This design was run with modified .lib files in place of the original ASAP7 PDK's. Gate delays, capacitances and power were changed (see the excerpt below), so these are not the results of the original ASAP7. The PDK's .lef, .gds and wire RC files are unchanged.

`src/rtl/emif_status_pkg.sv`:
```
// rtl/emif_status_pkg.sv - shared state, status encodings and width helper for the EMIF status monitor
package emif_status_pkg;

  typedef enum logic [2:0] {
    ST_IDLE         = 3'd0,
    ST_CAL_WAIT     = 3'd1,
    ST_TG_WAIT      = 3'd2,
    ST_DONE_PASS    = 3'd3,
    ST_DONE_FAIL    = 3'd4,
    ST_DONE_TIMEOUT = 3'd5
  } state_e;

  localparam logic [1:0] CH_PEND = 2'b00;
  localparam logic [1:0] CH_CAL  = 2'b01;
  localparam logic [1:0] CH_PASS = 2'b10;
  localparam logic [1:0] CH_FAIL = 2'b11;

  function automatic int ch_idx_w(input int n);
    return (n <= 1) ? 1 : $clog2(n);
  endfunction

endpackage

```
`src/rtl/emif_status_prio_enc.sv`:
```
// rtl/emif_status_prio_enc.sv - lowest-index priority encoder with valid flag
module emif_status_prio_enc #(
  parameter int N = 2,
  parameter int W = 1
) (
  input  logic [N-1:0] req_i,
  output logic         valid_o,
  output logic [W-1:0] idx_o
);

  // Scan downwards so the lowest set bit is the last one to win.
  always_comb begin
    idx_o = '0;
    for (int i = N - 1; i >= 0; i--) begin
      if (req_i[i]) idx_o = W'(i);
    end
  end

  assign valid_o = |req_i;

endmodule

```
`src/rtl/emif_status_monitor.sv`:
```
// rtl/emif_status_monitor.sv - multi-channel calibration / traffic-generator verdict monitor
module emif_status_monitor
  import emif_status_pkg::*;
#(
  parameter int NUM_CH      = 2,
  parameter int CAL_TIMEOUT = 100000,
  parameter int TG_TIMEOUT  = 1000000,
  parameter int CNT_W       = 32,
  localparam int IDX_W      = ch_idx_w(NUM_CH)
) (
  input  logic                emif_usr_clk,
  input  logic                emif_usr_reset_n,
  input  logic                start,
  input  logic                clear,
  input  logic [NUM_CH-1:0]   ch_enable,
  input  logic [NUM_CH-1:0]   cal_success,
  input  logic [NUM_CH-1:0]   cal_fail,
  input  logic [NUM_CH-1:0]   tg_pass,
  input  logic [NUM_CH-1:0]   tg_fail,
  input  logic [NUM_CH-1:0]   tg_timeout,
  output logic                busy,
  output logic                cal_success_all,
  output logic                cal_fail_any,
  output logic                traffic_gen_pass,
  output logic                traffic_gen_fail,
  output logic                traffic_gen_timeout,
  output logic [IDX_W-1:0]    fail_ch,
  output logic [2*NUM_CH-1:0] ch_status,
  output logic [CNT_W-1:0]    elapsed_cycles
);

  localparam logic [CNT_W-1:0] CAL_LAST = CNT_W'(CAL_TIMEOUT - 1);
  localparam logic [CNT_W-1:0] TG_LAST  = CNT_W'(TG_TIMEOUT - 1);

  state_e              state_q, state_d;
  logic [NUM_CH-1:0]   mask_q, mask_d;
  logic [CNT_W-1:0]    phase_q, phase_d;
  logic [CNT_W-1:0]    elapsed_q, elapsed_d;
  logic                busy_q, busy_d;
  logic                cal_all_q, cal_all_d;
  logic                cal_fail_any_q, cal_fail_any_d;
  logic                pass_q, pass_d;
  logic                fail_q, fail_d;
  logic                tmo_q, tmo_d;
  logic [IDX_W-1:0]    fail_ch_q, fail_ch_d;
  logic [2*NUM_CH-1:0] status_q, status_d;

  logic [NUM_CH-1:0] cal_ok, cal_bad, tg_ok, tg_bad, tg_to, passed_now;
  logic              cal_bad_v, tg_bad_v, tg_to_v;
  logic [IDX_W-1:0]  cal_bad_idx, tg_bad_idx, tg_to_idx;

  assign cal_ok  = cal_success & mask_q;
  assign cal_bad = cal_fail & mask_q;
  assign tg_ok   = tg_pass & mask_q;
  assign tg_bad  = (cal_fail | tg_fail) & mask_q;
  assign tg_to   = tg_timeout & mask_q;

  emif_status_prio_enc #(.N(NUM_CH), .W(IDX_W)) u_enc_cal_fail (
    .req_i(cal_bad), .valid_o(cal_bad_v), .idx_o(cal_bad_idx)
  );
  emif_status_prio_enc #(.N(NUM_CH), .W(IDX_W)) u_enc_tg_fail (
    .req_i(tg_bad), .valid_o(tg_bad_v), .idx_o(tg_bad_idx)
  );
  emif_status_prio_enc #(.N(NUM_CH), .W(IDX_W)) u_enc_tg_tmo (
    .req_i(tg_to), .valid_o(tg_to_v), .idx_o(tg_to_idx)
  );

  // A channel counts as passed if its sticky pass is already recorded or it passes now.
  always_comb begin
    passed_now = '0;
    for (int i = 0; i < NUM_CH; i++) begin
      passed_now[i] = mask_q[i] & (tg_pass[i] | (status_q[2*i +: 2] == CH_PASS));
    end
  end

  always_comb begin
    state_d        = state_q;
    mask_d         = mask_q;
    phase_d        = phase_q;
    elapsed_d      = elapsed_q;
    cal_all_d      = cal_all_q;
    cal_fail_any_d = cal_fail_any_q;
    pass_d         = pass_q;
    fail_d         = fail_q;
    tmo_d          = tmo_q;
    fail_ch_d      = fail_ch_q;
    status_d       = status_q;

    if (busy_q && (elapsed_q != '1)) elapsed_d = elapsed_q + 1'b1;

    case (state_q)
      ST_IDLE: begin
        if (start) begin
          mask_d = ch_enable;
          if (|ch_enable) begin
            state_d   = ST_CAL_WAIT;
            phase_d   = '0;
            elapsed_d = '0;
          end
        end
      end
      ST_CAL_WAIT: begin
        phase_d = phase_q + 1'b1;
        for (int i = 0; i < NUM_CH; i++) begin
          if (cal_ok[i]) status_d[2*i +: 2] = CH_CAL;
        end
        if (cal_bad_v) begin
          state_d        = ST_DONE_FAIL;
          cal_fail_any_d = 1'b1;
          fail_d         = 1'b1;
          fail_ch_d      = cal_bad_idx;
          for (int i = 0; i < NUM_CH; i++) begin
            if (cal_bad[i]) status_d[2*i +: 2] = CH_FAIL;
          end
        end else if (&(cal_ok | ~mask_q)) begin
          state_d   = ST_TG_WAIT;
          cal_all_d = 1'b1;
          phase_d   = '0;
        end else if (phase_q == CAL_LAST) begin
          state_d   = ST_DONE_TIMEOUT;
          tmo_d     = 1'b1;
          fail_ch_d = '0;
        end
      end
      ST_TG_WAIT: begin
        phase_d = phase_q + 1'b1;
        for (int i = 0; i < NUM_CH; i++) begin
          if (tg_ok[i]) status_d[2*i +: 2] = CH_PASS;
        end
        if (tg_bad_v) begin
          state_d        = ST_DONE_FAIL;
          fail_d         = 1'b1;
          cal_fail_any_d = |cal_bad;
          fail_ch_d      = tg_bad_idx;
          for (int i = 0; i < NUM_CH; i++) begin
            if (tg_bad[i]) status_d[2*i +: 2] = CH_FAIL;
          end
        end else if (tg_to_v) begin
          state_d   = ST_DONE_TIMEOUT;
          tmo_d     = 1'b1;
          fail_ch_d = tg_to_idx;
        end else if (&(passed_now | ~mask_q)) begin
          state_d = ST_DONE_PASS;
          pass_d  = 1'b1;
        end else if (phase_q == TG_LAST) begin
          state_d   = ST_DONE_TIMEOUT;
          tmo_d     = 1'b1;
          fail_ch_d = '0;
        end
      end
      default: ;
    endcase

    if (clear) begin
      state_d        = ST_IDLE;
      mask_d         = '0;
      phase_d        = '0;
      elapsed_d      = '0;
      cal_all_d      = 1'b0;
      cal_fail_any_d = 1'b0;
      pass_d         = 1'b0;
      fail_d         = 1'b0;
      tmo_d          = 1'b0;
      fail_ch_d      = '0;
      status_d       = '0;
    end

    busy_d = (state_d == ST_CAL_WAIT) || (state_d == ST_TG_WAIT);
  end

  always_ff @(posedge emif_usr_clk or negedge emif_usr_reset_n) begin
    if (!emif_usr_reset_n) begin
      state_q        <= ST_IDLE;
      mask_q         <= '0;
      phase_q        <= '0;
      elapsed_q      <= '0;
      busy_q         <= 1'b0;
      cal_all_q      <= 1'b0;
      cal_fail_any_q <= 1'b0;
      pass_q         <= 1'b0;
      fail_q         <= 1'b0;
      tmo_q          <= 1'b0;
      fail_ch_q      <= '0;
      status_q       <= '0;
    end else begin
      state_q        <= state_d;
      mask_q         <= mask_d;
      phase_q        <= phase_d;
      elapsed_q      <= elapsed_d;
      busy_q         <= busy_d;
      cal_all_q      <= cal_all_d;
      cal_fail_any_q <= cal_fail_any_d;
      pass_q         <= pass_d;
      fail_q         <= fail_d;
      tmo_q          <= tmo_d;
      fail_ch_q      <= fail_ch_d;
      status_q       <= status_d;
    end
  end

  assign busy                = busy_q;
  assign cal_success_all     = cal_all_q;
  assign cal_fail_any        = cal_fail_any_q;
  assign traffic_gen_pass    = pass_q;
  assign traffic_gen_fail    = fail_q;
  assign traffic_gen_timeout = tmo_q;
  assign fail_ch             = fail_ch_q;
  assign ch_status           = status_q;
  assign elapsed_cycles      = elapsed_q;

endmodule

```
`config.mk`:
```
export PLATFORM = asap7
export DESIGN_NAME = emif_status_monitor
export DESIGN_NICKNAME = d
export VERILOG_FILES = /design/src/rtl/emif_status_pkg.sv /design/src/rtl/emif_status_prio_enc.sv /design/src/rtl/emif_status_monitor.sv
export SDC_FILE = /design/constraint.sdc
export NUM_CORES = 1
export LEC_CHECK = 0
export BUFFER_PORTS_ARGS = -buffer_cell BUFx4_ASAP7_75t_R
export CORE_ASPECT_RATIO = 1.5
export CORE_MARGIN = 1.2
export CORE_UTILIZATION = 55
export CORNER = TC
export CTS_BUF_LIST = BUFx8_ASAP7_75t_R
export CTS_CLUSTER_SIZE = 8
export DETAILED_ROUTE_END_ITERATION = 10
export GPL_TIMING_DRIVEN = 0
export PLACE_DENSITY_LB_ADDON = 0.08
export SLEW_MARGIN = 15
export SYNTH_ARGS = -nofsm -noshare
export SYNTH_HDL_FRONTEND = slang
export SYNTH_SLANG_ARGS = --single-unit
export TC_NLDM_LIB_FILES = /design/modified/asap7sc7p5t_AO_RVT_TT_nldm_211120.lib /design/modified/asap7sc7p5t_INVBUF_RVT_TT_nldm_220122.lib /design/modified/asap7sc7p5t_OA_RVT_TT_nldm_211120.lib /design/modified/asap7sc7p5t_SIMPLE_RVT_TT_nldm_211120.lib /design/modified/asap7sc7p5t_SEQ_RVT_TT_nldm_220123.lib
export TNS_END_PERCENT = 10
```
`constraint.sdc`:
```
# times in ps, capacitances in fF
create_clock -name emif_usr_clk -period 1330 [get_ports emif_usr_clk]
set_clock_uncertainty 20 [all_clocks]
set_input_delay 133 -clock emif_usr_clk [delete_from_list [all_inputs] [get_ports emif_usr_clk]]
set_output_delay 133 -clock emif_usr_clk [all_outputs]
set_load 5 [all_outputs]
```
`asap7_excerpts/config.mk`:
```
# Excerpt of asap7/config.mk
# The design's config.mk overrides what is set with ?=.
export DONT_USE_CELLS          = *x1p*_ASAP7* *xp*_ASAP7*
export DONT_USE_CELLS          += SDF* ICG*
export IO_PLACER_H             ?= M4
export IO_PLACER_V             ?= M5
export MIN_ROUTING_LAYER       ?= M2
export MIN_CLK_ROUTING_LAYER   ?= M4
export MAX_ROUTING_LAYER       ?= M7
```
`asap7_excerpts/tech.lef`:
```
# Excerpt of asap7/lef/asap7_tech_1x_201209.lef
LAYER M2
  TYPE ROUTING ;
  DIRECTION HORIZONTAL ;
  WIDTH 0.018 ;
  PITCH 0.045 0.036 ;
END M2
LAYER M3
  TYPE ROUTING ;
  DIRECTION VERTICAL ;
  PITCH 0.036 ;
  WIDTH 0.018 ;
END M3
LAYER M4
  TYPE ROUTING ;
  DIRECTION HORIZONTAL ;
  PITCH 0.048 ;
  WIDTH 0.024 ;
END M4
LAYER M5
  TYPE ROUTING ;
  DIRECTION VERTICAL ;
  PITCH 0.048 ;
  WIDTH 0.024 ;
END M5
LAYER M6
  TYPE ROUTING ;
  DIRECTION HORIZONTAL ;
  PITCH 0.064 ;
  WIDTH 0.032 ;
END M6
LAYER M7
  TYPE ROUTING ;
  DIRECTION VERTICAL ;
  PITCH 0.064 ;
  WIDTH 0.032 ;
  TYPE ROUTING ;
  DIRECTION VERTICAL ;
END M7
# Excerpt of asap7/lef/asap7sc7p5t_28_R_1x_220121a.lef
SITE asap7sc7p5t
  CLASS CORE ;
  SIZE 0.054 BY 0.270 ;
END asap7sc7p5t
```
`asap7_excerpts/setRC.tcl`:
```
# Excerpt of asap7/setRC.tcl
# Resistance in kohm and capacitance in fF, per um of wire. Final timing uses extracted values instead.
set_layer_rc -layer M2 -resistance 4.62311E-02 -capacitance 1.84542E-01
set_layer_rc -layer M3 -resistance 3.63251E-02 -capacitance 1.53955E-01
set_layer_rc -layer M4 -resistance 2.03083E-02 -capacitance 1.89434E-01
set_layer_rc -layer M5 -resistance 1.93005E-02 -capacitance 1.71593E-01
set_layer_rc -layer M6 -resistance 1.18619E-02 -capacitance 1.76146E-01
set_layer_rc -layer M7 -resistance 1.25311E-02 -capacitance 1.47030E-01
set_wire_rc -signal -resistance 3.23151E-02 -capacitance 1.73323E-01
set_wire_rc -clock -resistance 5.13971E-02 -capacitance 1.44549E-01
```
`asap7_excerpts/modified/cells.lib`:
```
/* Modified .lib (not the original ASAP7 values) */
/* Excerpt of the modified library that the flow read. Cells: for some kinds of gate, the type with
   the most instances after synthesis of run 1. Some cells of the worst setup path after synthesis
   of run 1 are included. Delay tables are given for some arcs of that path, cut to the rows and
   columns near its slews and loads. Of an arc's conditions, only those that set its delay on the
   path are kept. The other tables are samples, cut to their first index points. All files have the
   units and conditions of the first. Other cells, attributes and tables are omitted. */
/* /design/modified/asap7sc7p5t_AO_RVT_TT_nldm_211120.lib (modified) */
library (asap7sc7p5t_AO_RVT_TT_nldm_211120) {
  delay_model : table_lookup;
  capacitive_load_unit (1,ff);
  leakage_power_unit : "1pW";
  time_unit : "1ps";
  voltage_unit : "1V";
  input_threshold_pct_fall : 50;
  input_threshold_pct_rise : 50;
  nom_voltage : 0.7;
  output_threshold_pct_fall : 50;
  output_threshold_pct_rise : 50;
  slew_lower_threshold_pct_fall : 10;
  slew_lower_threshold_pct_rise : 10;
  slew_upper_threshold_pct_fall : 90;
  slew_upper_threshold_pct_rise : 90;
  lu_table_template (delay_template_7x7_x1) {
    variable_1 : input_net_transition;
    variable_2 : total_output_net_capacitance;
  }
  cell (AO21x1_ASAP7_75t_R) {
    area : 0.08748;
    leakage_power () {
      value : 75.2265;
    }
    pin (Y) {
      direction : output;
      function : "(A1 * A2) + (B)";
      max_capacitance : 46.08;
      timing () {
        related_pin : "A1";
        timing_sense : positive_unate;
        timing_type : combinational;
        cell_rise (delay_template_7x7_x1) {
          index_1 ("5, 10, 20");
          index_2 ("0.72, 1.44, 2.88");
          values ( \
            "26.2525, 31.4051, 40.7681", \
            "27.9969, 33.147, 42.5014", \
            "31.2011, 36.3567, 45.7302" \
          );
        }
      }
    }
    pin (A1) {
      direction : input;
      capacitance : 0.45038;
      rise_capacitance : 0.45038;
      fall_capacitance : 0.443458;
    }
    pin (A2) {
      direction : input;
      capacitance : 0.461716;
      rise_capacitance : 0.461716;
      fall_capacitance : 0.461384;
    }
    pin (B) {
      direction : input;
      capacitance : 0.462297;
      rise_capacitance : 0.457253;
      fall_capacitance : 0.462297;
    }
  }
}
/* /design/modified/asap7sc7p5t_INVBUF_RVT_TT_nldm_220122.lib (modified) */
library (asap7sc7p5t_INVBUF_RVT_TT_nldm_211120) {
  lu_table_template (delay_template_7x7_x1) {
    variable_1 : input_net_transition;
    variable_2 : total_output_net_capacitance;
  }
  cell (BUFx2_ASAP7_75t_R) {
    area : 0.0729;
    leakage_power () {
      value : 106.412;
    }
    pin (Y) {
      direction : output;
      function : "A";
      max_capacitance : 92.16;
    }
    pin (A) {
      direction : input;
      capacitance : 0.582364;
      rise_capacitance : 0.582364;
      fall_capacitance : 0.582311;
    }
  }
  cell (BUFx3_ASAP7_75t_R) {
    area : 0.08748;
    pin (Y) {
      direction : output;
      function : "A";
      max_capacitance : 92.16;
      timing () {
        related_pin : "A";
        timing_sense : positive_unate;
        timing_type : combinational;
        cell_fall (delay_template_7x7_x1) {
          index_1 ("20, 40, 80");
          index_2 ("2.88, 5.76");
          values ( \
            "26.66, 30.7701", \
            "33.6134, 37.8597", \
            "43.2384, 47.7324" \
          );
        }
      }
    }
    pin (A) {
      direction : input;
      capacitance : 0.686253;
      rise_capacitance : 0.686253;
      fall_capacitance : 0.686227;
    }
  }
  cell (BUFx4f_ASAP7_75t_R) {
    area : 0.11664;
    pin (Y) {
      direction : output;
      function : "A";
      max_capacitance : 184.32;
      timing () {
        related_pin : "A";
        timing_sense : positive_unate;
        timing_type : combinational;
        cell_fall (delay_template_7x7_x1) {
          index_1 ("20, 40");
          index_2 ("2.88, 5.76");
          values ( \
            "25.2351, 28.5349", \
            "32.063, 35.5115" \
          );
        }
      }
    }
    pin (A) {
      direction : input;
      capacitance : 1.09457;
      rise_capacitance : 1.09457;
      fall_capacitance : 1.09409;
    }
  }
  cell (INVx1_ASAP7_75t_R) {
    area : 0.04374;
    leakage_power () {
      value : 21.4867;
    }
    pin (Y) {
      direction : output;
      function : "!A";
      max_capacitance : 46.08;
      timing () {
        related_pin : "A";
        timing_sense : negative_unate;
        timing_type : combinational;
        cell_rise (delay_template_7x7_x1) {
          index_1 ("5, 10");
          index_2 ("0.72, 1.44, 2.88");
          values ( \
            "7.80508, 11.1206, 17.6003", \
            "9.83028, 13.126, 19.5636" \
          );
        }
      }
    }
    pin (A) {
      direction : input;
      capacitance : 0.681921;
      rise_capacitance : 0.681921;
      fall_capacitance : 0.681612;
    }
  }
}
/* /design/modified/asap7sc7p5t_OA_RVT_TT_nldm_211120.lib (modified) */
library (asap7sc7p5t_OA_RVT_TT_nldm_211120) {
  lu_table_template (delay_template_7x7_x1) {
    variable_1 : input_net_transition;
    variable_2 : total_output_net_capacitance;
  }
  power_lut_template (power_template_7x7_x1) {
    variable_1 : input_transition_time;
    variable_2 : total_output_net_capacitance;
  }
  cell (OAI21x1_ASAP7_75t_R) {
    area : 0.11664;
    leakage_power () {
      value : 75.6459;
    }
    pin (Y) {
      direction : output;
      function : "(!A1 * !A2) + (!B)";
      max_capacitance : 46.08;
      timing () {
        related_pin : "A1";
        timing_sense : negative_unate;
        timing_type : combinational;
        cell_rise (delay_template_7x7_x1) {
          index_1 ("5, 10");
          index_2 ("0.72, 1.44");
          values ( \
            "8.98849, 11.4678", \
            "10.3083, 12.8125" \
          );
        }
      }
      internal_power () {
        related_pin : "B";
        when : "(!A1 * A2)";
        rise_power (power_template_7x7_x1) {
          index_1 ("5, 10, 20");
          index_2 ("0.72, 1.44, 2.88");
          values ( \
            "0.187009, 0.189017, 0.192245", \
            "0.181562, 0.185199, 0.186522", \
            "0.179194, 0.180258, 0.184451" \
          );
        }
      }
    }
    pin (A1) {
      direction : input;
      capacitance : 1.33488;
      rise_capacitance : 1.33488;
      fall_capacitance : 1.31646;
    }
    pin (A2) {
      direction : input;
      capacitance : 1.143;
      rise_capacitance : 1.143;
      fall_capacitance : 1.14291;
    }
    pin (B) {
      direction : input;
      capacitance : 1.50083;
      rise_capacitance : 1.49826;
      fall_capacitance : 1.50083;
    }
  }
}
/* /design/modified/asap7sc7p5t_SIMPLE_RVT_TT_nldm_211120.lib (modified) */
library (asap7sc7p5t_SIMPLE_RVT_TT_nldm_211120) {
  lu_table_template (delay_template_7x7_x1) {
    variable_1 : input_net_transition;
    variable_2 : total_output_net_capacitance;
  }
  power_lut_template (power_template_7x7_x1) {
    variable_1 : input_transition_time;
    variable_2 : total_output_net_capacitance;
  }
  cell (AND2x2_ASAP7_75t_R) {
    area : 0.08748;
    leakage_power () {
      value : 82.3823;
    }
    pin (Y) {
      direction : output;
      function : "(A * B)";
      max_capacitance : 92.16;
    }
    pin (A) {
      direction : input;
      capacitance : 0.391494;
      rise_capacitance : 0.391494;
      fall_capacitance : 0.380783;
    }
    pin (B) {
      direction : input;
      capacitance : 0.426321;
      rise_capacitance : 0.42608;
      fall_capacitance : 0.426321;
    }
  }
  cell (AND2x4_ASAP7_75t_R) {
    area : 0.1458;
    pin (Y) {
      direction : output;
      function : "(A * B)";
      max_capacitance : 184.32;
      timing () {
        related_pin : "B";
        timing_sense : positive_unate;
        timing_type : combinational;
        cell_rise (delay_template_7x7_x1) {
          index_1 ("5, 10");
          index_2 ("2.88, 5.76");
          values ( \
            "16.2478, 19.3733", \
            "17.5556, 20.6704" \
          );
        }
      }
    }
    pin (A) {
      direction : input;
      capacitance : 0.828484;
      rise_capacitance : 0.828484;
      fall_capacitance : 0.810113;
    }
    pin (B) {
      direction : input;
      capacitance : 0.798998;
      rise_capacitance : 0.798215;
      fall_capacitance : 0.798998;
    }
  }
  cell (NAND2x1_ASAP7_75t_R) {
    area : 0.08748;
    leakage_power () {
      value : 34.6695;
    }
    pin (Y) {
      direction : output;
      function : "(!A) + (!B)";
      max_capacitance : 46.08;
      timing () {
        related_pin : "A";
        timing_sense : negative_unate;
        timing_type : combinational;
        cell_rise (delay_template_7x7_x1) {
          index_1 ("5, 10, 20");
          index_2 ("0.72, 1.44, 2.88");
          values ( \
            "16.292, 20.9458, 30.0228", \
            "18.9852, 23.7918, 32.8384", \
            "24.7286, 29.4446, 38.6033" \
          );
        }
      }
    }
    pin (A) {
      direction : input;
      capacitance : 1.12881;
      rise_capacitance : 1.12881;
      fall_capacitance : 1.08753;
    }
    pin (B) {
      direction : input;
      capacitance : 1.12898;
      rise_capacitance : 1.12728;
      fall_capacitance : 1.12898;
    }
  }
  cell (NOR2x1_ASAP7_75t_R) {
    area : 0.08748;
    leakage_power () {
      value : 34.4664;
    }
    pin (Y) {
      direction : output;
      function : "(!A * !B)";
      max_capacitance : 46.08;
      timing () {
        related_pin : "A";
        timing_sense : negative_unate;
        timing_type : combinational;
        cell_rise (delay_template_7x7_x1) {
          index_1 ("5, 10");
          index_2 ("0.72, 1.44");
          values ( \
            "8.54645, 11.13", \
            "9.93105, 12.535" \
          );
        }
      }
    }
    pin (A) {
      direction : input;
      capacitance : 0.841142;
      rise_capacitance : 0.809544;
      fall_capacitance : 0.841142;
    }
    pin (B) {
      direction : input;
      capacitance : 0.854431;
      rise_capacitance : 0.854431;
      fall_capacitance : 0.852356;
    }
  }
  cell (OR3x1_ASAP7_75t_R) {
    area : 0.08748;
    leakage_power () {
      value : 60.2598;
    }
    pin (Y) {
      direction : output;
      function : "(A) + (B) + (C)";
      max_capacitance : 46.08;
      internal_power () {
        related_pin : "C";
        rise_power (power_template_7x7_x1) {
          index_1 ("5, 10");
          index_2 ("0.72, 1.44, 2.88");
          values ( \
            "0.0569931, 0.0593776, 0.0614349", \
            "0.0548917, 0.0572319, 0.0596626" \
          );
        }
      }
    }
    pin (A) {
      direction : input;
      capacitance : 0.520528;
      rise_capacitance : 0.520528;
      fall_capacitance : 0.518683;
    }
    pin (B) {
      direction : input;
      capacitance : 0.486695;
      rise_capacitance : 0.476734;
      fall_capacitance : 0.486695;
    }
    pin (C) {
      direction : input;
      capacitance : 0.486946;
      rise_capacitance : 0.476056;
      fall_capacitance : 0.486946;
    }
  }
  cell (OR5x1_ASAP7_75t_R) {
    area : 0.11664;
    pin (Y) {
      direction : output;
      function : "(A) + (B) + (C) + (D) + (E)";
      max_capacitance : 46.08;
      timing () {
        related_pin : "E";
        timing_sense : positive_unate;
        timing_type : combinational;
        cell_fall (delay_template_7x7_x1) {
          index_1 ("10, 20, 40, 80");
          index_2 ("0.72, 1.44, 2.88, 5.76");
          values ( \
            "70.7258, 77.5975, 88.6721, 106.701", \
            "73.5905, 80.4702, 91.5356, 109.562", \
            "78.501, 85.4015, 96.4513, 114.475", \
            "85.8688, 92.8969, 104.101, 122.291" \
          );
        }
      }
    }
    pin (A) {
      direction : input;
      capacitance : 0.454662;
      rise_capacitance : 0.454662;
      fall_capacitance : 0.453461;
    }
    pin (B) {
      direction : input;
      capacitance : 0.413307;
      rise_capacitance : 0.403177;
      fall_capacitance : 0.413307;
    }
    pin (C) {
      direction : input;
      capacitance : 0.411845;
      rise_capacitance : 0.401425;
      fall_capacitance : 0.411845;
    }
    pin (D) {
      direction : input;
      capacitance : 0.4124;
      rise_capacitance : 0.402196;
      fall_capacitance : 0.4124;
    }
    pin (E) {
      direction : input;
      capacitance : 0.445231;
      rise_capacitance : 0.434288;
      fall_capacitance : 0.445231;
    }
  }
  cell (TIEHIx1_ASAP7_75t_R) {
    area : 0.04374;
    leakage_power () {
      value : 0.648856;
    }
    pin (H) {
      direction : output;
      function : "1";
    }
  }
  cell (XOR2x2_ASAP7_75t_R) {
    area : 0.16038;
    leakage_power () {
      value : 177.078;
    }
    pin (Y) {
      direction : output;
      function : "(A * !B) + (!A * B)";
      max_capacitance : 92.16;
      timing () {
        related_pin : "B";
        timing_sense : negative_unate;
        timing_type : combinational;
        when : "A";
        cell_rise (delay_template_7x7_x1) {
          index_1 ("20, 40");
          index_2 ("1.44, 2.88");
          values ( \
            "36.9846, 40.6989", \
            "42.7434, 46.5222" \
          );
        }
      }
    }
    pin (A) {
      direction : input;
      capacitance : 0.727461;
      rise_capacitance : 0.662926;
      fall_capacitance : 0.727461;
    }
    pin (B) {
      direction : input;
      capacitance : 0.767904;
      rise_capacitance : 0.767904;
      fall_capacitance : 0.761826;
    }
  }
}
/* /design/modified/asap7sc7p5t_SEQ_RVT_TT_nldm_220123.lib (modified) */
library (asap7sc7p5t_SEQ_RVT_TT_nldm_220123) {
  lu_table_template (delay_template_7x7) {
    variable_1 : input_net_transition;
    variable_2 : total_output_net_capacitance;
  }
  power_lut_template (passive_power_template_7x1) {
    variable_1 : input_transition_time;
  }
  cell (DFFASRHQNx1_ASAP7_75t_R) {
    area : 0.37908;
    leakage_power () {
      value : 161.591;
    }
    pin (QN) {
      direction : output;
      function : "IQN";
      max_capacitance : 46.08;
      timing () {
        related_pin : "CLK";
        timing_sense : non_unate;
        timing_type : rising_edge;
        cell_fall (delay_template_7x7) {
          index_1 ("5, 10");
          index_2 ("0.72, 1.44");
          values ( \
            "58.0711, 64.5276", \
            "59.9709, 66.4423" \
          );
        }
      }
    }
    pin (CLK) {
      direction : input;
      capacitance : 0.384206;
      rise_capacitance : 0.384206;
      fall_capacitance : 0.38271;
      internal_power () {
        when : "(!D * !RESETN * !SETN * !QN)";
        rise_power (passive_power_template_7x1) {
          index_1 ("5, 10, 20");
          values ( \
            "0.154868, 0.153183, 0.150352" \
          );
        }
      }
    }
    pin (D) {
      direction : input;
      capacitance : 0.466194;
      rise_capacitance : 0.466194;
      fall_capacitance : 0.463767;
    }
    pin (RESETN) {
      direction : input;
      capacitance : 0.614026;
      rise_capacitance : 0.614026;
      fall_capacitance : 0.611979;
    }
    pin (SETN) {
      direction : input;
      capacitance : 0.895944;
      rise_capacitance : 0.894109;
      fall_capacitance : 0.895944;
    }
    ff (IQN,IQNN) {
      clear : "!SETN";
      clocked_on : "CLK";
      next_state : "!D";
      preset : "!RESETN";
    }
  }
}
```
(results with the modified .lib)
Word-level counts from Yosys, hierarchy flattened --
Index checks and enable logic that the tools add are counted.
Word-level totals: flip-flop bits (word level) 80, output and inout bits 43, logic and storage cells 154
Cells by class: $add $sub $neg 2, equal/unequal tests 26, multiplexer cells 77, bitwise gates (word level) 13, reductions and logical operators 24
Operator list (number):
- 32-bit two-way mux | 10
- 32-bit case mux with 3 select lines | 1
- 32-bit by 1-bit adder with 32-bit output (second input constant) | 2
- 1-bit two-way mux | 36
- 32-bit by 17-bit == test with 1-bit output (second input constant) | 1
- 32-bit by 20-bit == test with 1-bit output (second input constant) | 1
- 32-bit != test (second input constant) | 1
- 3-bit two-way mux | 10
- 3-bit != test (second input constant) | 8
- 2-bit two-way mux | 11
- 4-bit != test (second input constant) | 4
- 4-bit two-way mux | 3
- 2-bit nonzero test | 6
- 2-bit bitwise AND | 5
- 5-bit != test (second input constant) | 2
- 3-bit case mux with 3 select lines | 1
- 3-bit AND reduction | 3
- 1-bit case mux with 2 select lines | 4
- 4-bit case mux with 2 select lines | 1
- 2-bit OR reduction | 4
- 7-bit AND reduction | 1
- 3-bit by 1-bit == test with 1-bit output (second input constant) | 2
- 3-bit by 2-bit == test with 1-bit output (second input constant) | 2
- 2-bit != test (second input constant) | 3
- other kinds (13) | 20

Logic depth before layout (Yosys ltp) --
Gate-level depths: netlist of run 1.
word-level depth 12, mapped depth 9

Hierarchy --
A second synthesis of run 1 with hierarchy kept.
Unflattened totals: cells, all modules 528, area total of the unflattened synthesis 72.667 µm²
By module, submodules not included:
- emif_status_monitor | times used 1, cells an instance 519, area each 71.748 µm², sequential area each 30.326 µm²
- emif_status_prio_enc | times used 3, cells an instance 3, area each 0.306 µm², sequential area each 0.000 µm²

Least setup slack after synthesis of run 1 --
OpenSTA, ideal clock, no wires.
path type reg2reg, from register phase_q[0], to register phase_q[29], library setup time 20.4 ps, arrival 587.9 ps, data required time 1289.6 ps, path slack 701.8 ps, stages on the path, launching flop included 10, buffers on the path 2, clock period less this slack 628.2 ps, cell sequence DFFASRHQNx1 > BUFx4f > OR5x1 > OR5x1 > OR3x1 > OR5x1 > BUFx3 > OR5x1 > XOR2x2 > AND2x4
On the way: cells in the longest elaborated chain, start to end 5
RTL lines:
- start: declaration | RTL line emif_status_monitor.sv:37 | logic [CNT_W-1:0] phase_q, phase_d;
- start signal: assignment | RTL line emif_status_monitor.sv:188 | phase_q <= phase_d;
- 32-bit by 1-bit adder with 32-bit output (*) | RTL line emif_status_monitor.sv:103, emif_status_monitor.sv:126
- 32-bit two-way mux | RTL line emif_status_monitor.sv:115 | end else if (&(cal_ok | ~mask_q)) begin
- 32-bit two-way mux | RTL line emif_status_monitor.sv:107 | if (cal_bad_v) begin
- 32-bit case mux with 3 select lines (*) | RTL line emif_status_monitor.sv:91 | case (state_q)
- 32-bit two-way mux (*) | RTL line emif_status_monitor.sv:154 | if (clear) begin
Mark *: on every way between the ends. The rest lies on a longest branch, timed or not. A chain may end at the register's enable or synchronous reset.

Worst setup path after layout of run 1 --
from register phase_q[0], to register phase_q[23]
The elaborated chain is that of the path after synthesis.

The excerpt's cells in the synthesized netlist of run 1 --
Instances and area:
- DFFASRHQNx1 | number 80, area of all instances 30.326 µm²
- INVx1 | number 70, area of all instances 3.062 µm²
- OR3x1 | number 36, area of all instances 3.149 µm²
- AO21x1 | number 32, area of all instances 2.799 µm²
- OAI21x1 | number 29, area of all instances 3.383 µm²
- AND2x2 | number 29, area of all instances 2.537 µm²
- NAND2x1 | number 27, area of all instances 2.362 µm²
- BUFx2 | number 18, area of all instances 1.312 µm²
- OR5x1 | number 15, area of all instances 1.750 µm²
- XOR2x2 | number 14, area of all instances 2.245 µm²
- NOR2x1 | number 12, area of all instances 1.050 µm²
- AND2x4 | number 1, area of all instances 0.146 µm²
- BUFx4f | number 1, area of all instances 0.117 µm²
- BUFx3 | number 1, area of all instances 0.087 µm²
- TIEHIx1 | number 1, area of all instances 0.044 µm²
- other types (20) | number 132, area of all instances 14.653 µm²
- all cells | number 498, area of all instances 69.022 µm²

Slew, load and delay along the worst setup path after synthesis of run 1 --
OpenSTA, ideal clock, no wires.
Start of the path: path type reg2reg, launch clock arrival 0.0 ps
Arc by arc:
- DFFASRHQNx1 | pins CLK to QN, edges rise to fall, input slew 0.0 ps, load capacitance 1.09 fF, cell delay 59.5 ps, arrival at the output 59.5 ps
- BUFx4f | pins A to Y, edges fall to fall, input slew 27.3 ps, load capacitance 5.60 fF, cell delay 30.9 ps, arrival at the output 90.4 ps
- OR5x1 | pins E to Y, edges fall to fall, input slew 15.9 ps, load capacitance 3.56 fF, cell delay 94.6 ps, arrival at the output 185.0 ps
- OR5x1 | pins E to Y, edges fall to fall, input slew 55.4 ps, load capacitance 2.94 fF, cell delay 99.8 ps, arrival at the output 284.8 ps
- OR3x1 | pins C to Y, edges fall to fall, input slew 49.4 ps, load capacitance 2.86 fF, cell delay 69.4 ps, arrival at the output 354.3 ps
- OR5x1 | pins D to Y, edges fall to fall, input slew 40.9 ps, load capacitance 0.69 fF, cell delay 78.0 ps, arrival at the output 432.2 ps
- BUFx3 | pins A to Y, edges fall to fall, input slew 24.6 ps, load capacitance 4.55 fF, cell delay 30.7 ps, arrival at the output 462.9 ps
- OR5x1 | pins E to Y, edges fall to fall, input slew 16.7 ps, load capacitance 0.76 fF, cell delay 73.0 ps, arrival at the output 535.9 ps
- XOR2x2 | pins B to Y, edges fall to rise, input slew 25.8 ps, load capacitance 0.80 fF, cell delay 37.0 ps, arrival at the output 572.9 ps
- AND2x4 | pins B to Y, edges rise to rise, input slew 10.0 ps, load capacitance 0.47 fF, cell delay 14.9 ps, arrival at the output 587.9 ps
At the end point: arrival 587.9 ps, data required time 1289.7 ps, path slack 701.8 ps

(results with the modified .lib)
==> results of run 1 <==
==> flip-flops by register name (all words and copies together), names as in the netlist <==
signal               count
state_q                  3
cal_success_all          1
traffic_gen_timeout      1
ch_status                4
traffic_gen_fail         1
cal_fail_any             1
mask_q                   2
elapsed_cycles          32
fail_ch                  1
traffic_gen_pass         1
phase_q                 32
busy                     1
==> placed cells by master (no fill, tap or decap), types with 3 or more instances in the layout <==
| cell | instances |
|---|---|
| XNOR2x2 | 10 |
| BUFx4 | 58 |
| AND3x1 | 26 |
| DFFASRHQNx1 | 80 |
| OA211x2 | 12 |
| OAI21x1 | 29 |
| OR4x1 | 19 |
| OR3x1 | 36 |
| NAND2x1 | 27 |
| INVx2 | 4 |
| BUFx8 | 9 |
| OR5x1 | 15 |
| AOI21x1 | 14 |
| INVx1 | 70 |
| OR2x2 | 16 |
| TIEHIx1 | 80 |
| AND4x1 | 5 |
| AND2x2 | 29 |
| BUFx2 | 18 |
| AO21x1 | 32 |
| XOR2x2 | 14 |
| INVx4 | 3 |
| OA21x2 | 14 |
| NOR2x1 | 12 |
==> per-layer routing <==
metal / routed length, um / up-vias / track usage, %
M1: - / 1924 / -
M2: 448 / 2753 / 18.0
M3: 743 / 224 / 20.4
M4: 86 / 41 / 1.74
M5: 37 / 0 / 2.61
M6: 0 / 0 / 0
M7: 0 / - / 0
==> worst paths after layout <==
path / slack, ps / start / depth (start not counted) / endpoint
setup / recovery: 663 / phase_q[0] / 9 / phase_q[23]
hold / removal: 51 / cal_success_all / 1 / cal_success_all
setup reg to reg: 663 / phase_q[0] / 9 / phase_q[23]
hold reg to reg: 51 / cal_success_all / 1 / cal_success_all
max in group asynchronous: 1161 / emif_usr_reset_n / 1 / phase_q[5]
min in group asynchronous: 80 / emif_usr_reset_n / 1 / elapsed_cycles[13]
==> final cells by class <==
| cell class | instances | area, um2 | share of cell area (%) |
|---|---|---|---|
| Tap cell | 100 | 2.92 | 3.50 |
| Timing Repair Buffer | 58 | 5.92 | 7.10 |
| Inverter | 70 | 3.06 | 3.67 |
| Multi-Input combinational cell | 327 | 34.1 | 40.9 |
| Buffer | 20 | 1.52 | 1.82 |
| Sequential cell | 80 | 30.3 | 36.4 |
| Tie cell | 80 | 3.50 | 4.20 |
| Clock buffer | 9 | 1.57 | 1.89 |
| Clock inverter | 7 | 0.496 | 0.595 |
==> report_power, final <==
group | internal, mW | total (mW) | switching [mW]
combinational | 0.0293 | 0.0793 | 0.0500
clock | 0.0223 | 0.0475 | 0.0252
sequential | 0.0305 | 0.0386 | 0.00815
==> metrics by stage <==
step / instance area [um2] / setup WS [ps] / utilization (%) / hold WS, ps
after floorplan: 72.5 / 702 / - / 47.8
after CTS: 83.4 / 668 / 68.1 / 51.3
after global routing: 83.4 / 648 / 68.1 / 52.9
after detailed placement: 81.3 / 674 / 66.4 / 51.8
final: 83.4 / 663 / 68.1 / 50.9
after global placement: 81.3 / 679 / 66.4 / 50.8
==> kinds of logic after synthesis <==
group / synth area share (%)
XOR/XNOR: 5.58
AND/OR/NAND/NOR: 25.9
AO/OA/AOI/OAI: 17.9
flip-flops: 43.9
buffers and inverters: 6.63
other: 0.0634
==> worst max-delay path, cell delays in order, from the launching register on <==
cell         delay [ps]
DFFASRHQNx1          67
BUFx4f               32
OR5x1               104
OR5x1               106
OR3x1                75
OR5x1                80
BUFx3                32
OR5x1                75
XOR2x2               36
AND2x2               16
==> results_dict.tcl, run 1 <==
set metrics [dict create \
    status "finished clean" \
    io_buffers 58 \
    via_count 4942 \
    synth_area_um2 69.0 \
    powerDensity_nw_per_um2 1980 \
    post-cts-setup-buffer-count 0 \
    die_y_um 16.1 \
    worstPathArrival_ps 689 \
    synthTopCellsByArea "DFFASRHQNx1, OAI21x1, OR3x1, INVx1, AO21x1" \
    clock_latency_ps 61 \
    place_inst 735 \
    fin_nets 662 \
    grt_pass1_vias 4827 \
    overflow 0 \
    drt_iter0_drc 90 \
    rsz0062_at_grt "false" \
    fp.coreArea_um2 122 \
    ys_types 35 \
    p_leak_nw 40.7 \
    fmax_mhz 1500 \
    holdBufCountCts 0 \
    netlist_instances 498 \
    post_cts_resized 0 \
    async_reset_ff_share_pct 100 \
    rows 50 \
    synth.most_common_cell "DFFASRHQNx1" \
    synth_top_cell_by_area "DFFASRHQNx1" \
    syn_to_final_growth_pct 20.8 \
    peakVddDrop_mv 0.793 \
    cts.sinks 80 \
    globalRouteTotalUtil_pct 8.87 \
    avgSynthCellArea_um2 0.139 \
    fill_cells 674 \
    setup_viol_count_final 0 \
    ant_nets 0 \
    slew_headroom_pct 41.9 \
    hp-class "reg -> reg" \
    first_pass_iters 3 \
    maxSlewViolCount 0 \
    numCtsBuffers 9 \
    yosysWarnings 1 \
    routabilityCongestion 0.522 \
    root_buffer "BUFx8" \
    initial_core_util_pct 56.4 \
    synthTopCellsByCount "DFFASRHQNx1, INVx1, OR3x1" \
    fin_crit_sh_pct 50.2 \
    ys_seq_elements 80 \
    cts_tree "built" \
    clock_path_buffers 2 \
    fin_tns_setup_ps 0 \
    worst_setup_path_end_kind "register" \
    critPathMaxFanout 9 \
    yosysTopAreaCellShare_pct 43.9 \
    wl_per_cell_um 1.75 \
    drive_gt1_share_pct 29.5 \
    critPathKind "reg -> reg" \
    h-tree-depth 3 \
    clk_pin_slew_ps 18 \
    die_area_um2 186 \
    seq_area_frac_synth_pct 43.9 \
    grt_pass1_wl_mm 2.24 \
    drc_errors 0 \
    stdcell_count 751 \
    antennaDiodeCount 0 \
    wl_mm 1.31 \
    worst_pin_slew_ps 186 \
    start_kind "register" \
    fin_total_pwr_mw 0.165 \
    ys.flop_type "DFFASRHQNx1" \
    hold_viol_final 0 \
    cp.required_ps 1351 \
    dpl.hpwl_um 993 \
    grt_max_degree 81 \
    layout_min_cycle_time_ps 667 \
    die_x_um 11.5 \
    pin_count 59 \
    via_per_inst 6.58 \
    max_cap_violations 0 \
]
(Power assumes the default switching activity.)
==> run 2, diff against run 1 <==
Settings changed: ABC_AREA set to 1.
Clock period 1330 ps to 680 ps, I/O delays scaled along.
(results with the modified .lib)
==> run 2 against run 1 <==
Effect of this change:
- register-to-register slack got worse by 330 ps
- non-clock buffer count is 8 lower
- sequential power is 87% higher
- synthesized cell count grew 26%
- final area is 12% higher
- core utilization down 1.1 points
- largest cell class unchanged
- largest power group unchanged
==> results_dict.tcl, run 2 <==
set metrics [dict create \
    grt_pass1_wl_mm 2.52 \
    worst_setup_path_end_kind "register" \
    synthSimpleGateAreaFrac_pct 32.9 \
    most-common-layout-cells "INVx1, NOR2x1, DFFASRHQNx1, TIEHIx1, AND3x1" \
    routabilityCongestion 0.560 \
    powerDensity_nw_per_um2 3760 \
    die_y_um 17.0 \
    antennaDiodeCount 0 \
    yosysTopAreaCellShare_pct 38.5 \
    worst_pin_slew_ps 181 \
    via_per_inst 6.39 \
    synthTopCellsByCount "INVx1, NOR2x1, DFFASRHQNx1" \
    pin_count 59 \
    fin_crit_sh_pct 51.5 \
    maxSlewViolCount 0 \
    critPathMaxFanout 10 \
    netlist_instances 628 \
    peakVddDrop_mv 1.95 \
    seq_area_frac_synth_pct 38.5 \
    first_pass_iters 4 \
    initial_core_util_pct 56.6 \
    cp.required_ps 699 \
    fp.coreArea_um2 139 \
    r2r.worst_path.cells 8 \
    synth_compound_area_share_pct 17.0 \
    worstPathArrival_ps 369 \
    grt_pass1_vias 5496 \
    wl_per_cell_um 1.73 \
    fill_cells 849 \
    grt_max_degree 81 \
    synth_area_um2 78.7 \
    cts_tree "built" \
    ys_types 31 \
    clk_pin_slew_ps 17 \
    final_cell_area_um2 93.1 \
    hold_viol_final 0 \
    yosysWarnings 1 \
    setup_viol_count_final 0 \
    avgSynthCellArea_um2 0.125 \
    hp-start "clear" \
    numCtsBuffers 9 \
    synth_top_cell_by_area "DFFASRHQNx1" \
    hp-class "in -> reg" \
    layout_commonest_cell "INVx1" \
    post_cts_resized 0 \
    fin_nets 792 \
    globalRouteTotalUtil_pct 9.27 \
    drt_iter0_drc 100 \
    dpl.hpwl_mm 1.22 \
    overflow 0 \
    drive_gt1_share_pct 28.4 \
    die_area_um2 207 \
    ant_nets 0 \
    cts.sinks 80 \
    die_x_um 12.2 \
    fmax_mhz 2850 \
    wl_mm 1.53 \
    drc_errors 0 \
    slew_headroom_pct 43.3 \
    ys_seq_elements 80 \
    synthAdderAreaFrac_pct 0 \
    critPathKind "reg -> reg" \
    rsz0062_at_grt "false" \
    status "finished clean" \
    holdBufCountCts 0 \
    synth_xor_area_share_pct 2.24 \
    synthTopCellsByArea "DFFASRHQNx1, NOR2x1, AND3x1, INVx1, AND2x2" \
    ys.flop_type "DFFASRHQNx1" \
    clock_latency_ps 61 \
    rows 53 \
    clock_path_buffers 2 \
    root_buffer "BUFx8" \
    async_reset_ff_share_pct 100 \
    syn_to_final_growth_pct 18.3 \
    post-cts-setup-buffer-count 0 \
    io_buffers 58 \
    max_cap_violations 0 \
    synth_comb_area_leader "simple AND/OR/NAND/NOR gates" \
    via_count 5665 \
    start_kind "register" \
    place_area_um2 91.1 \
    fin_tns_setup_ps 0 \
    hold_depth 2 \
    worstSetupStartpoint "state_q[0]" \
    r2r-start "state_q[0]" \
    fin_ws_ps 330 \
    p_leak_nw 43.4 \
    synth.most_common_cell "INVx1" \
    post-place-ws_ps 329 \
    layout_min_cycle_time_ps 350 \
    h-tree-depth 3 \
]
[run 2: cell count changes in the layout (fill, tap and decap cells not counted), moves of 29 or more]
cell / change
AND2x2: +29
OR3x1: -36
NOR2x1: +85
INVx1: +56
AND3x1: +42
[run 2: worst paths after layout]
path,endpoint,slack [ps]
max in group asynchronous,elapsed_cycles[21],576
worst max register to register,phase_q[21],330
worst min register to register,traffic_gen_timeout,54
worst max-delay path,phase_q[21],330
min in group asynchronous,ch_status[3],17
worst min-delay path,traffic_gen_timeout,9
[run 2: kinds of logic after synthesis]
logic type	Yosys count
and+or+nand+nor	273
xor gates and xnor gates	11
buffers and inverters	143
DFF	80
AOI/OAI and AO/OA	120
other	1
[run 2: cell type report]
class | count | area, um2 | area share [%]
multi-input cells | 404 | 41.0 | 44.1
flip-flops and latches | 80 | 30.3 | 32.6
repair buffers | 58 | 5.92 | 6.36
inverters | 131 | 5.85 | 6.28
tie cells | 80 | 3.50 | 3.76
well taps | 106 | 3.09 | 3.32
clock buffers | 9 | 1.57 | 1.69
plain buffers | 12 | 1.41 | 1.52
clock inverters | 7 | 0.394 | 0.423
[run 2: power breakdown]
part / leakage (nW) / switching, mW / internal, mW
Sequential: 6.42 / 0.0129 / 0.0591
Clock: 1.82 / 0.0453 / 0.0428
Combinational: 35.1 / 0.122 / 0.0678
[run 2: stage by stage]
| stage | utilization [%] | power (mW) | std cells | hold slack (ps) |
|---|---|---|---|---|
| after floorplan | - | 0.225 | 707 | 24.5 |
| after detailed placement | 65.5 | 0.264 | 871 | 52.9 |
| after global placement | 65.5 | 0.261 | 871 | 52.1 |
| after CTS | 66.9 | 0.352 | 887 | 7.00 |
| after global routing | 66.9 | 0.367 | 887 | 6.28 |
| final | 66.9 | 0.350 | 887 | 8.95 |
[run 2: per-layer routing]
layer,vias up,wire (um),track usage [%]
M1,2238,-,-
M2,3125,504,17.8
M3,252,905,22.8
M4,50,86,1.55
M5,0,38,2.23
M6,0,0,0
M7,-,0,0
[run 2: critical path, cell delays in order, from the launching register on]
cell and delay, ps:
DFFASRHQNx1 99, INVx3 20, AND3x4 26, BUFx12f 20, OA21x2 19, OA21x2 26
INVx1 25, BUFx3 45, OAI22x1 21
==> run 3, diff against run 2 <==
Settings changed: ABC_AREA 1 to 0.
Clock period 680 ps to 280 ps, I/O delays scaled along.
(results with the modified .lib)
==> run 3 against run 2 <==
Effect of this change:
- the run now ends with negative setup slack unresolved
- via count decreased by 9.7%
- flip-flop and latch count unchanged
- clock-buffer cell count unchanged
- final area decreased by 8.0%
- sequential power increased to 2.5 times the previous value
- worst hold slack got worse by 7.8 ps
- die area decreased by 10%
- critical path type unchanged
- critical endpoint is now phase_q[20]
==> results_dict.tcl, run 3 (synthesized netlist as in run 1, its figures left out) <==
set metrics [dict create \
    status "complete, but fails checks" \
    violations "negative setup slack" \
    root_buffer "BUFx8" \
    register_area_um2 30.3 \
    routabilityCongestion 0.524 \
    cts_tree "built" \
    critPathKind "reg -> reg" \
    via_per_inst 6.62 \
    setup_viol_count_final 78 \
    regToRegSetupSlack_ps -296 \
    worstPathArrival_ps 596 \
    ant_nets 0 \
    overflow 0 \
    most-common-layout-cells "DFFASRHQNx1, TIEHIx1, INVx1" \
    rsz0062_at_grt "true" \
    drt_iter0_drc 107 \
    die_x_um 11.5 \
    wl_mm 1.35 \
    clock_path_buffers 2 \
    syn_to_final_growth_pct 24.0 \
    pin_count 59 \
    initial_core_util_pct 56.4 \
    numCtsBuffers 9 \
    r2r.worst_path.cells 9 \
    cts.sinks 80 \
    fin_total_pwr_mw 0.782 \
    cp.required_ps 300 \
    die_area_um2 186 \
    fin_ws_ps -296 \
    worst_setup_path_end_kind "register" \
    r2r-start "phase_q[4]" \
    io_buffers 58 \
    via_count 5114 \
    max_cap_violations 0 \
    reg2reg_to "phase_q[20]" \
    antennaDiodeCount 0 \
    drc_errors 0 \
    critPathMaxFanout 5 \
    clock_latency_ps 60 \
    p_leak_nw 44.3 \
    wl_per_cell_um 1.75 \
    fin_crit_sh_pct 206 \
    place_inst 735 \
    h-tree-depth 3 \
    peakVddDrop_mv 3.07 \
    start_kind "register" \
    multiInputGateArea_um2 34.4 \
    worstSetupStartpoint "phase_q[4]" \
    slew_headroom_pct 37.7 \
    powerDensity_nw_per_um2 9140 \
    grt_max_degree 79 \
    die_y_um 16.1 \
    grt_pass1_wl_mm 2.25 \
    grt_pass1_vias 4949 \
    cp-endpoint "phase_q[20]" \
    layout_min_cycle_time_ps 576 \
    stdcell_count 772 \
    clk_pin_slew_ps 16 \
    first_pass_iters 4 \
    maxSlewViolCount 0 \
    dpl.hpwl_um 983 \
    worst_pin_slew_ps 199 \
    fp.coreArea_um2 122 \
    drive_gt1_share_pct 32.0 \
    fill_cells 687 \
    fmax_mhz 1740 \
    globalRouteTotalUtil_pct 8.94 \
    rows 50 \
    fin_nets 684 \
    hold_viol_final 0 \
    hp-class "in -> reg" \
]
==> run 3: cell count changes in the layout (fill, tap and decap cells not counted), sizes merged, moves of 15 or more <==
cell   delta
AND3     -45
NAND2    +21
AND2     -31
BUF      +30
OR2      +16
OR3      +36
NOR2     -89
OR5      +15
OR4      +19
INV      -62
OA21     -21
AND4     -18
==> run 3: what timing repair did <==
item	CTS	global route
endpoints found under the setup margin	78	78
pin swaps	40	25
hold buffers	5	0
resized for setup	17	2
setup buffers	11	5
gates cloned	1	1
endpoints found under the hold margin	82	0
==> run 3: cell type report <==
type,instances,share of cell area (%)
Clock buffer,9,1.84
Inverter,70,3.61
Clock inverter,6,0.375
Tie cell,80,4.09
Buffer,19,1.89
Tap cell,100,3.41
Multi-Input combinational cell,327,40.2
Timing Repair Buffer,81,9.16
Sequential cell,80,35.4
==> run 3: how the worst min path moves through the flow <==
| stage | slack, ps | cells past startpoint | end | startpoint |
|---|---|---|---|---|
| 2_1_floorplan | -15 | 0 | busy | emif_usr_reset_n |
| 4_1_cts | 0.2 | 3 | mask_q[0] | start |
| 3_3_place_gp | 48 | 1 | elapsed_cycles[13] | emif_usr_reset_n |
| 3_5_place_dp | 48 | 1 | elapsed_cycles[12] | emif_usr_reset_n |
| 5_1_grt | 0.1 | 3 | mask_q[0] | start |
| 6_report | 1 | 3 | mask_q[0] | start |
==> run 3: where the power goes <==
| part | leakage [nW] | internal, mW | switching [mW] |
|---|---|---|---|
| registers | 6.38 | 0.145 | 0.0352 |
| clock network | 1.78 | 0.103 | 0.106 |
| logic | 36.2 | 0.148 | 0.246 |
| total | 44.3 | 0.396 | 0.386 |
==> run 3: metal layers <==
metal  vias to the layer above  wire [um]  track usage (%)
M2                        2855        450             18.0
M7                           -          0                0
M3                         247        770             20.9
M4                          44         89             1.68
M5                           2         37             2.46
M1                        1966          -                -
M6                           0          0                0
==> run 3: stage by stage <==
step / util (%) / area [um2] / worst slack, ps / hold WS [ps] / TNS (ps)
2_1_floorplan: - / 72.5 / -326 / -15.5 / -15257
3_3_place_gp: 66.4 / 81.3 / -354 / 48.0 / -17573
3_5_place_dp: 66.4 / 81.3 / -358 / 48.1 / -17852
4_1_cts: 69.5 / 85.1 / -293 / 0.161 / -15070
5_1_grt: 69.9 / 85.6 / -301 / 0.117 / -15957
6_report: 69.9 / 85.6 / -296 / 1.14 / -14958
==> run 3: critical path, cell delays in order, from the launching register on <==
cell and delay [ps]:
DFFASRHQNx1 69, OR5x1 82, OR5x1 73, OR3x1 66
BUFx3 32, OR4x1 64, BUFx3 31, OR4x1 65
XOR2x2 37, AND2x2 16
